==> config.mk <==
export PLATFORM = asap7
export DESIGN_NAME = fa_gl
export DESIGN_NICKNAME = d
export VERILOG_FILES = /design/src/rtl/fa_gl.sv
export SDC_FILE = /design/constraint.sdc
export NUM_CORES = 1
export LEC_CHECK = 0
export BUFFER_PORTS_ARGS = -buffer_cell BUFx2_ASAP7_75t_R
export CORE_AREA = 1 1 5.1 5.3
export CORNER = BC
export CTS_CLUSTER_SIZE = 25
export DETAILED_ROUTE_END_ITERATION = 16
export DIE_AREA = 0 0 6.1 6.3
export PLACE_DENSITY_LB_ADDON = 0.08
export SLEW_MARGIN = 30
export SYNTH_ARGS = -nofsm -noshare
export SYNTH_HDL_FRONTEND = slang
export SYNTH_SLANG_ARGS = --single-unit
==> constraint.sdc <==
# times in ps, capacitances in fF
create_clock -name clk -period 110 [get_ports clk]
set_input_delay 5.5 -clock clk [delete_from_list [all_inputs] [get_ports clk]]
set_output_delay 5.5 -clock clk [all_outputs]
set_load 3 [all_outputs]
==> src/rtl/fa_gl.sv <==
// rtl/fa_gl.sv - gate-level ripple full adder with a registered, valid-qualified result copy
module fa_cell (
  input  logic a,
  input  logic b,
  input  logic ci,
  output logic s,
  output logic co
);
  logic ab;
  logic ac;
  logic bc;

  xor g_s  (s, a, b, ci);
  and g_ab (ab, a, b);
  and g_ac (ac, a, ci);
  and g_bc (bc, b, ci);
  or  g_co (co, ab, ac, bc);
endmodule

module fa_gl #(
  parameter int WIDTH = 1
) (
  input  logic [WIDTH-1:0] ip1,
  input  logic [WIDTH-1:0] ip2,
  input  logic             ip3,
  output logic [WIDTH-1:0] sum,
  output logic             carry,
  input  logic             clk,
  input  logic             rst_n,
  input  logic             in_valid,
  output logic [WIDTH-1:0] sum_q,
  output logic             carry_q,
  output logic             out_valid
);
  // c[i] is the carry into cell i; c[WIDTH] leaves the MSB cell.
  logic [WIDTH:0] c;

  assign c[0] = ip3;

  for (genvar i = 0; i < WIDTH; i++) begin : g_cell
    fa_cell u_cell (
      .a  (ip1[i]),
      .b  (ip2[i]),
      .ci (c[i]),
      .s  (sum[i]),
      .co (c[i+1])
    );
  end

  assign carry = c[WIDTH];

  always_ff @(posedge clk) begin
    if (!rst_n) begin
      sum_q     <= '0;
      carry_q   <= 1'b0;
      out_valid <= 1'b0;
    end else if (in_valid) begin
      sum_q     <= sum;
      carry_q   <= carry;
      out_valid <= 1'b1;
    end else begin
      out_valid <= 1'b0;
    end
  end
endmodule

==> impl_metrics.py, run 1 <==
metrics = {
    "sta": {
        "rsz0062_at_grt": "no",
        "slew_headroom": 0.859,
        "tightest_slew_ps": 45.0,
        "holdWs_ps": 0.646,
        "skew_ps": 0,
        "setup_violations": 0,
        "period_minus_slack_ps": 96.8,
        "finalMaxSlewViolations": 0,
        "max_freq_mhz": 10300,
        "setup_tns_ps": 0,
        "layout_setup_ws_ps": 13.2,
        "final.period_utilization": 0.880,
        "final_hold_viol_count": 0,
    },
    "route": {
        "wl_m3_um": 15,
        "wl_m2_um": 13,
        "drt_wl_total_um": 41,
        "avgViaCountPerCell": 2.56,
        "dr_wl_m4_um": 9,
        "vias": 151,
        "drt-initial-drc-count": 8,
        "dr.pass1.iters": 2,
        "wl_per_cell_um": 0.695,
        "drc": 0,
        "detail-route-antenna-nets": 0,
    },
    "setup_path": {
        "cp_max_fo": 2,
        "cp.required_ps": 105,
        "critical_path_class": "in -> out",
        "cp.arrival_ps": 91,
        "critPathLaunchType": "primary input",
        "cp-end-kind": "primary output",
    },
    "placed_design": {
        "dpl.cell_count": 54,
        "place_ws_ps": -0.287,
        "placed_area_um2": 3.43,
        "hpwl_um": 36,
        "gp_congestion": 0.461,
        "portBuffers": 10,
    },
    "floorplan": {
        "initial_utilization": 0.111,
        "dieArea_um2": 38.4,
        "core-area_um2": 16.4,
        "io_pins": 11,
        "rows": 15,
        "dieHeight_um": 6.30,
        "die_w_um": 6.10,
    },
    "synthesis": {
        "synth_flop_cell": "DFFHQNx1",
        "yosysSeqAreaShare": 0.480,
        "synthCells": 14,
        "yosys_warnings": 1,
        "yosysUniqueCellTypes": 7,
        "syn_avg_cell_area_um2": 0.130,
        "yosys-top-cells-count": "3 x DFFHQNx1, 3 x INVx1, 2 x INVx2, 2 x NAND2x1, 2 x OA211x2",
        "ys_seq_elements": 3,
        "synth_area_um2": 1.82,
        "synth_nets": 21,
        "postSynth.asyncResetShare": 0,
        "synth_top_area_share": 0.480,
        "yosys.area.top_type": "DFFHQNx1",
        "yosys-top-cells-area": "DFFHQNx1 48%, OA211x2 13%, FAx1 11%",
    },
    "cells_and_area": {
        "drive_above_1_share": 0.690,
        "fin_cells": 59,
        "fin_util": 0.231,
        "final_cell_area_um2": 3.79,
        "fin_nets": 37,
        "diodes": 0,
        "nFillCells": 82,
        "area_delta_synth_final_pct": 108,
    },
    "power_and_ir_drop": {
        "total_power_mw": 0.146,
        "p_leak_nw": 1.77,
        "p_per_area_mw_per_mm2": 38500,
        "peakVddDrop_uv": 5040,
    },
    "grt": {
        "grt_overflow": 0,
        "grt_pass1_wl_um": 75,
        "grt_max_degree": 6,
        "globalRouteTotalUtil": 0.0177,
        "grt_pass1_vias": 200,
    },
    "worst_hold_path": {
        "hp-class": "in -> reg",
    },
    "clock_network": {
        "cts_sinks": 3,
        "clk_path_buf_depth": 2,
        "post_cts_resized": 0,
        "cts.htree.levels": 1,
        "cts_tree": "done",
        "clock_latency_ps": 25,
        "clk_pin_slew_ps": 7,
        "cts_buffers": 3,
        "clock-root-buffer": "BUFx2",
    },
    "run": {
        "cap_violations": 0,
    },
    "status": {
        "status": "completed",
    },
}
## cells in the final DEF (no fill, tap or decap)
cell	count
INVx1	3
FAx1	1
DFFHQNx1	3
INVx2	2
AND2x2	1
NAND2x1	2
OA211x2	2
BUFx2	15
## metal layers
layer,share of wire,vias to the layer above,track usage
M4,0.22,6,0.0195
M3,0.37,13,0.0228
M7,0,-,0
M5,0.073,0,0.0229
M2,0.32,64,0.0266
M6,0,0,0
M1,-,68,-
## final timing paths
check	startpoint	to	slack [ps]	depth (start not counted)
max reg2reg	carry_q$_SDFFE_PN0P_	carry_q$_SDFFE_PN0P_	38	2
min reg2reg	sum_q$_SDFFE_PN0P_	sum_q$_SDFFE_PN0P_	52	2
min	in_valid	out_valid$_SDFF_PN0_	0.6	2
max	ip1	sum	13	4
## power breakdown
| group | total (mW) | switching, mW | internal (mW) |
|---|---|---|---|
| sequential | 0.0460 | 0.00135 | 0.0447 |
| clock | 0.0688 | 0.0214 | 0.0474 |
| combinational | 0.0313 | 0.0164 | 0.0149 |
## logic make-up (layout without fill, tap and decap cells)
| kind of cell | count (synthesis) | in the layout | share of synthesized area |
|---|---|---|---|
| buffers and inverters | 5 | 20 | 0.136 |
| flip-flops | 3 | 3 | 0.480 |
| AND/OR/NAND/NOR | 3 | 3 | 0.144 |
| AO/OA/AOI/OAI | 2 | 2 | 0.128 |
| adder cells (fa/ha/maj) | 1 | 1 | 0.112 |
## sequential cells by signal (all words and copies together) (netlist names)
register / flops
carry_q: 1
out_valid: 1
sum_q: 1
## final cells by class
| class | instances | area, µm² | area share |
|---|---|---|---|
| inverter | 5 | 0.248 | 0.0654 |
| multi-input combinational | 6 | 0.700 | 0.185 |
| timing repair buffer | 11 | 0.802 | 0.212 |
| clock buffer | 4 | 0.292 | 0.0769 |
| sequential | 3 | 0.875 | 0.231 |
| tap | 30 | 0.875 | 0.231 |
## timing repair
| item | CTS | global route |
|---|---|---|
| setup buffers | 0 | 0 |
| setup endpoints to repair | 0 | 0 |
| endpoints found under the hold margin | 1 | 0 |
| hold buffers | 1 | 0 |
## critical path, cell delays in order
cell and delay, ps:
BUFx2 13, FAx1 43, INVx1 12, BUFx2 18
Note: power is estimated with default switching activity, not from simulation.
==> run 2, diff against run 1 <==
--- a/config.mk
+++ b/config.mk
@@ -6,6 +6,8 @@
 export NUM_CORES = 1
 export LEC_CHECK = 0
 export BUFFER_PORTS_ARGS = -buffer_cell BUFx2_ASAP7_75t_R
+export CELL_PAD_IN_SITES_DETAIL_PLACEMENT = 0
+export CELL_PAD_IN_SITES_GLOBAL_PLACEMENT = 1
 export CORE_AREA = 1 1 5.1 5.3
 export CORNER = BC
 export CTS_CLUSTER_SIZE = 25
==> run 2 against run 1 <==
Net effect: combinational power increased by 3%; non-clock buffer count increased by 1; flip-flop and latch count unchanged; critical endpoint unchanged; critical path depth unchanged; core utilization increased by 0.44 points; total power increased by 1.2%; maximum frequency increased by 1.1%; final cell count increased by 1.7%; die area unchanged; cell area increased by 1.9%; global-route usage increased by 0.17 points.
==> impl_metrics.py, run 2 (synthesized netlist as in run 1, its figures left out) <==
metrics = {
    "floorplan": {
        "initial_utilization": 0.111,
        "dieArea_um2": 38.4,
        "core-area_um2": 16.4,
        "dieHeight_um": 6.30,
        "rows": 15,
        "io_pins": 11,
        "die_w_um": 6.10,
    },
    "sta": {
        "setup_tns_ps": 0,
        "final.period_utilization": 0.871,
        "skew_ps": 0,
        "period_minus_slack_ps": 95.8,
        "slew_headroom": 0.862,
        "finalMaxSlewViolations": 0,
        "rsz0062_at_grt": "no",
        "tightest_slew_ps": 44.2,
        "layout_setup_ws_ps": 14.2,
        "holdWs_ps": 6.49,
        "final_hold_viol_count": 0,
        "max_freq_mhz": 10400,
        "setup_violations": 0,
    },
    "placed_design": {
        "hpwl_um": 38.8,
        "portBuffers": 10,
        "placed_area_um2": 3.43,
        "gp_congestion": 0.479,
        "place_ws_ps": 0.895,
    },
    "status": {
        "status": "completed",
    },
    "clock_network": {
        "clock-root-buffer": "BUFx2",
        "cts.htree.levels": 1,
        "clock_latency_ps": 25,
        "cts_buffers": 3,
        "cts_setup_buffers": 0,
        "clk_pin_slew_ps": 7,
        "clk_path_buf_depth": 2,
        "cts_sinks": 3,
        "cts_tree": "done",
        "post_cts_resized": 0,
    },
    "setup_path": {
        "reg2reg_slack_ps": 39,
        "r2r_cells": 2,
        "startpoint": "ip1",
        "cp.arrival_ps": 90,
        "cp-end-kind": "primary output",
        "critPathLaunchType": "primary input",
        "cp_top_family": "adder cells",
        "cpMaxStageDelayCell": "FAx1",
        "critical_path_class": "in -> out",
        "critPathBufInv": 3,
        "cpMostUsedCell": "BUFx2",
        "reg2reg_from": "sum_q$_SDFFE_PN0P_",
        "worstPathCellList": "BUFx2 -> FAx1 -> INVx1 -> BUFx2",
        "cp_max_fo": 2,
        "cp.required_ps": 105,
        "cpPeakStageDelay_ps": 42,
        "reg2reg_to": "sum_q$_SDFFE_PN0P_",
    },
    "cells_and_area": {
        "area_delta_synth_final_pct": 112,
        "fin_nets": 38,
        "final_cell_area_um2": 3.86,
        "layout_commonest_cell": "BUFx2",
        "nFillCells": 87,
        "diodes": 0,
        "mostFrequentLayoutCells": "16 x BUFx2, 3 x INVx1, 3 x DFFHQNx1",
        "reg.largest.list": "carry_q (1), out_valid (1), sum_q (1)",
        "drive_above_1_share": 0.700,
    },
    "power_and_ir_drop": {
        "p_leak_nw": 1.82,
        "p_per_area_mw_per_mm2": 38300,
        "p_int_mw": 0.108,
        "sw_frac_of_total": 0.273,
        "peakVddDrop_uv": 4030,
        "switchingPower_mw": 0.0403,
        "pwr-share-seq": 0.311,
        "combPwrFrac": 0.217,
        "total_power_mw": 0.148,
        "p_clk_frac": 0.472,
    },
    "grt": {
        "grt_pass1_vias": 196,
        "globalRouteTotalUtil": 0.0194,
        "grt_pass1_wl_um": 77,
        "grt_max_degree": 6,
        "grt_overflow": 0,
    },
    "worst_hold_path": {
        "whs_endpoint": "out_valid$_SDFF_PN0_",
        "min_path_cells": 3,
        "hold_start": "rst_n",
        "hp-class": "in -> reg",
    },
    "route": {
        "wl_per_cell_um": 0.750,
        "dr.pass1.iters": 3,
        "drt-initial-drc-count": 10,
        "avgViaCountPerCell": 2.83,
        "detail-route-antenna-nets": 0,
        "vias": 170,
        "drc": 0,
        "drt_wl_total_um": 45,
    },
    "run": {
        "cap_violations": 0,
    },
}
run 2: tightest hold or removal path, cell delays in order:
cell and delay (ps):
BUFx2 10, BUFx2 13, AND2x2 13
run 2: cell type report:
class / count / area, µm² / share of cell area
Clock buffer: 4 / 0.292 / 0.0755
Inverter: 5 / 0.248 / 0.0642
Sequential cell: 3 / 0.875 / 0.226
Tap cell: 30 / 0.875 / 0.226
Multi-Input combinational cell: 6 / 0.700 / 0.181
Timing Repair Buffer: 12 / 0.875 / 0.226
run 2: worst max path at each step:
stage	depth (start not counted)	end
after global routing	4	sum
after global placement	4	sum_q$_SDFFE_PN0P_
after floorplan	3	sum_q$_SDFFE_PN0P_
after detailed placement	4	sum_q$_SDFFE_PN0P_
after CTS	4	sum
final	4	sum
run 2: power by group through the flow:
stage	Sequential, mW	Clock (mW)	Combinational (mW)
2_1_floorplan	0.0467	0	0.0168
3_3_place_gp	0.0467	0	0.0311
3_5_place_dp	0.0467	0	0.0311
4_1_cts	0.0460	0.0712	0.0320
5_1_grt	0.0459	0.0757	0.0339
6_report	0.0460	0.0698	0.0321
run 2: stage by stage:
| stage | utilization | cells |
|---|---|---|
| floorplan | - | 14 |
| global placement | 0.209 | 54 |
| detailed placement | 0.209 | 54 |
| CTS | 0.231 | 59 |
| global route | 0.236 | 60 |
| finish | 0.236 | 60 |
run 2: repair_timing:
item,4_1_cts,5_1_grt
hold buffers,1,1
hold endpoints to repair,1,1
endpoints found under the setup margin,0,0
run 2: per-layer routing:
layer	vias to the layer above	routed length [µm]	global-route usage
M1	70	-	-
M2	77	12	0.0205
M3	16	17	0.0260
M4	7	8	0.0206
M5	0	7	0.0337
M6	0	0	0
M7	-	0	0
==> run 3, diff against run 2 <==
--- a/config.mk
+++ b/config.mk
@@ -13,7 +13,7 @@
 export CTS_CLUSTER_SIZE = 25
 export DETAILED_ROUTE_END_ITERATION = 16
 export DIE_AREA = 0 0 6.1 6.3
-export PLACE_DENSITY_LB_ADDON = 0.08
+export PLACE_DENSITY = 0.5
 export SLEW_MARGIN = 30
 export SYNTH_ARGS = -nofsm -noshare
 export SYNTH_HDL_FRONTEND = slang
==> constraint.sdc (replaced) <==
# times in ps, capacitances in fF
create_clock -name clk -period 90 [get_ports clk]
set_input_delay 4.5 -clock clk [delete_from_list [all_inputs] [get_ports clk]]
set_output_delay 4.5 -clock clk [all_outputs]
set_load 3 [all_outputs]
==> run 3 against run 2 <==
Net effect: critical path depth decreased by 2; core utilization is 2.2 points higher; register-to-register slack lost 22 ps; non-clock buffer count up 2; die area unchanged; total power grew 30%; final cell count grew 3.3%; combinational power increased by 61%; critical path type is now reg -> out; critical endpoint is now sum_q; largest power group unchanged.
==> impl_metrics.py, run 3 (synthesized netlist as in run 1, its figures left out) <==
metrics = {
    "setup_path": {
        "cpPeakStageDelay_ps": 38,
        "cp-end-kind": "primary output",
        "cp.arrival_ps": 85,
        "worstPathCellList": "INVx2 -> BUFx6f",
        "cp.required_ps": 86,
        "reg2reg_slack_ps": 16,
        "reg2reg_from": "sum_q$_SDFFE_PN0P_",
        "startpoint": "sum_q$_SDFFE_PN0P_",
        "critical_path_class": "reg -> out",
        "reg2reg_to": "sum_q$_SDFFE_PN0P_",
        "r2r_cells": 2,
        "critPathLaunchType": "register",
        "cp_max_fo": 2,
        "endpoint": "sum_q",
        "cpMaxStageDelayCell": "DFFHQNx1",
    },
    "placed_design": {
        "gp_congestion": 0.518,
        "place_ws_ps": -18.9,
        "hpwl_um": 41,
        "portBuffers": 10,
        "dpl.cell_count": 55,
    },
    "cells_and_area": {
        "fin_cells": 62,
        "layout_commonest_cell": "BUFx2",
        "area_delta_synth_final_pct": 132,
        "fin_nets": 40,
        "drive_above_1_share": 0.719,
        "nFillCells": 100,
        "mostFrequentLayoutCells": "11 x BUFx2, 5 x BUFx3, 3 x INVx1, 3 x DFFHQNx1",
        "reg.largest.list": "carry_q (1), out_valid (1), sum_q (1)",
        "diodes": 0,
    },
    "sta": {
        "slew_headroom": 0.882,
        "max_freq_mhz": 11200,
        "rsz0062_at_grt": "yes",
        "tightest_slew_ps": 37.7,
        "final.period_utilization": 0.990,
        "layout_setup_ws_ps": 0.867,
        "setup_tns_ps": 0,
        "setup_violations": 0,
        "final_hold_viol_count": 0,
        "period_minus_slack_ps": 89.1,
        "skew_ps": 0,
        "finalMaxSlewViolations": 0,
    },
    "route": {
        "drt-initial-drc-count": 6,
        "vias": 182,
        "drt_wl_total_um": 47,
        "dr.pass1.iters": 2,
        "drc": 0,
        "avgViaCountPerCell": 2.94,
        "wl_per_cell_um": 0.758,
        "detail-route-antenna-nets": 0,
    },
    "clock_network": {
        "clk_pin_slew_ps": 7,
        "cts_sinks": 3,
        "clk_path_buf_depth": 2,
        "clock-root-buffer": "BUFx2",
        "cts_tree": "done",
        "clock_latency_ps": 25,
        "cts.htree.levels": 1,
        "cts_buffers": 3,
    },
    "grt": {
        "use_m3": 0.0146,
        "busiest_layer": "M4",
        "grt_overflow": 0,
        "m4_usage": 0.0413,
        "grt_pass1_wl_um": 74,
        "m2_usage": 0.0317,
        "grt_max_degree": 6,
        "globalRouteTotalUtil": 0.0187,
        "grt_pass1_vias": 183,
    },
    "run": {
        "cap_violations": 0,
    },
    "floorplan": {
        "initial_utilization": 0.111,
        "rows": 15,
        "die_w_um": 6.10,
        "io_pins": 11,
        "dieHeight_um": 6.30,
        "core-area_um2": 16.4,
        "dieArea_um2": 38.4,
    },
    "status": {
        "status": "completed",
    },
    "power_and_ir_drop": {
        "p_per_area_mw_per_mm2": 45500,
        "peakVddDrop_uv": 4980,
        "total_power_mw": 0.192,
        "p_leak_nw": 2.20,
    },
    "worst_hold_path": {
        "hp-class": "in -> reg",
    },
}
## run 3: cell count changes in the layout (fill, tap and decap cells not counted)
cell / change
BUFx6f: +2
BUFx3: +5
BUFx2: -5
## run 3: worst min-delay path by stage
stage,cells after the start,from,end,slack [ps]
after floorplan,1,rst_n,out_valid$_SDFF_PN0_,7
after global placement,2,rst_n,out_valid$_SDFF_PN0_,20
after detailed placement,2,rst_n,out_valid$_SDFF_PN0_,21
after CTS,2,in_valid,sum_q$_SDFFE_PN0P_,6
after global routing,2,in_valid,sum_q$_SDFFE_PN0P_,5
final,2,in_valid,sum_q$_SDFFE_PN0P_,6
## run 3: timing repair
item | in CTS | in global routing
hold endpoints to repair | 1 | 0
endpoints found under the setup margin | 3 | 3
gates resized for setup | 3 | 4
setup buffers | 2 | 0
pin swaps | 1 | 1
hold buffers | 2 | 0
## run 3: layout make-up
cell class | instances | area, µm² | share of cell area
timing repair buffer | 14 | 1.24 | 0.293
sequential | 3 | 0.875 | 0.207
multi-input combinational | 6 | 0.700 | 0.166
tap | 30 | 0.875 | 0.207
inverter | 5 | 0.248 | 0.0586
clock buffer | 4 | 0.292 | 0.0690
## run 3: layer usage
layer / vias up / wire (µm)
M2: 87 / 19
M7: - / 0
M3: 16 / 12
M6: 0 / 0
M1: 74 / -
M4: 5 / 14
M5: 0 / 1
## run 3: report_power, final
part           switching [mW]  internal, mW
clock                  0.0265        0.0579
sequential            0.00165        0.0546
combinational          0.0225        0.0291
## run 3: worst max-delay path, delay by kind of cell (launching register included)
family,cells,cell delay (ps)
buffers and inverters,2,21
DFF,1,38
## run 3: metrics by stage
stage | util | area (µm²) | hold slack [ps]
global placement | 0.214 | 3.51 | 20.3
floorplan | - | 1.82 | 6.65
detailed placement | 0.214 | 3.51 | 21.1
global route | 0.258 | 4.23 | 4.64
CTS | 0.252 | 4.13 | 5.59
finish | 0.258 | 4.23 | 6.05
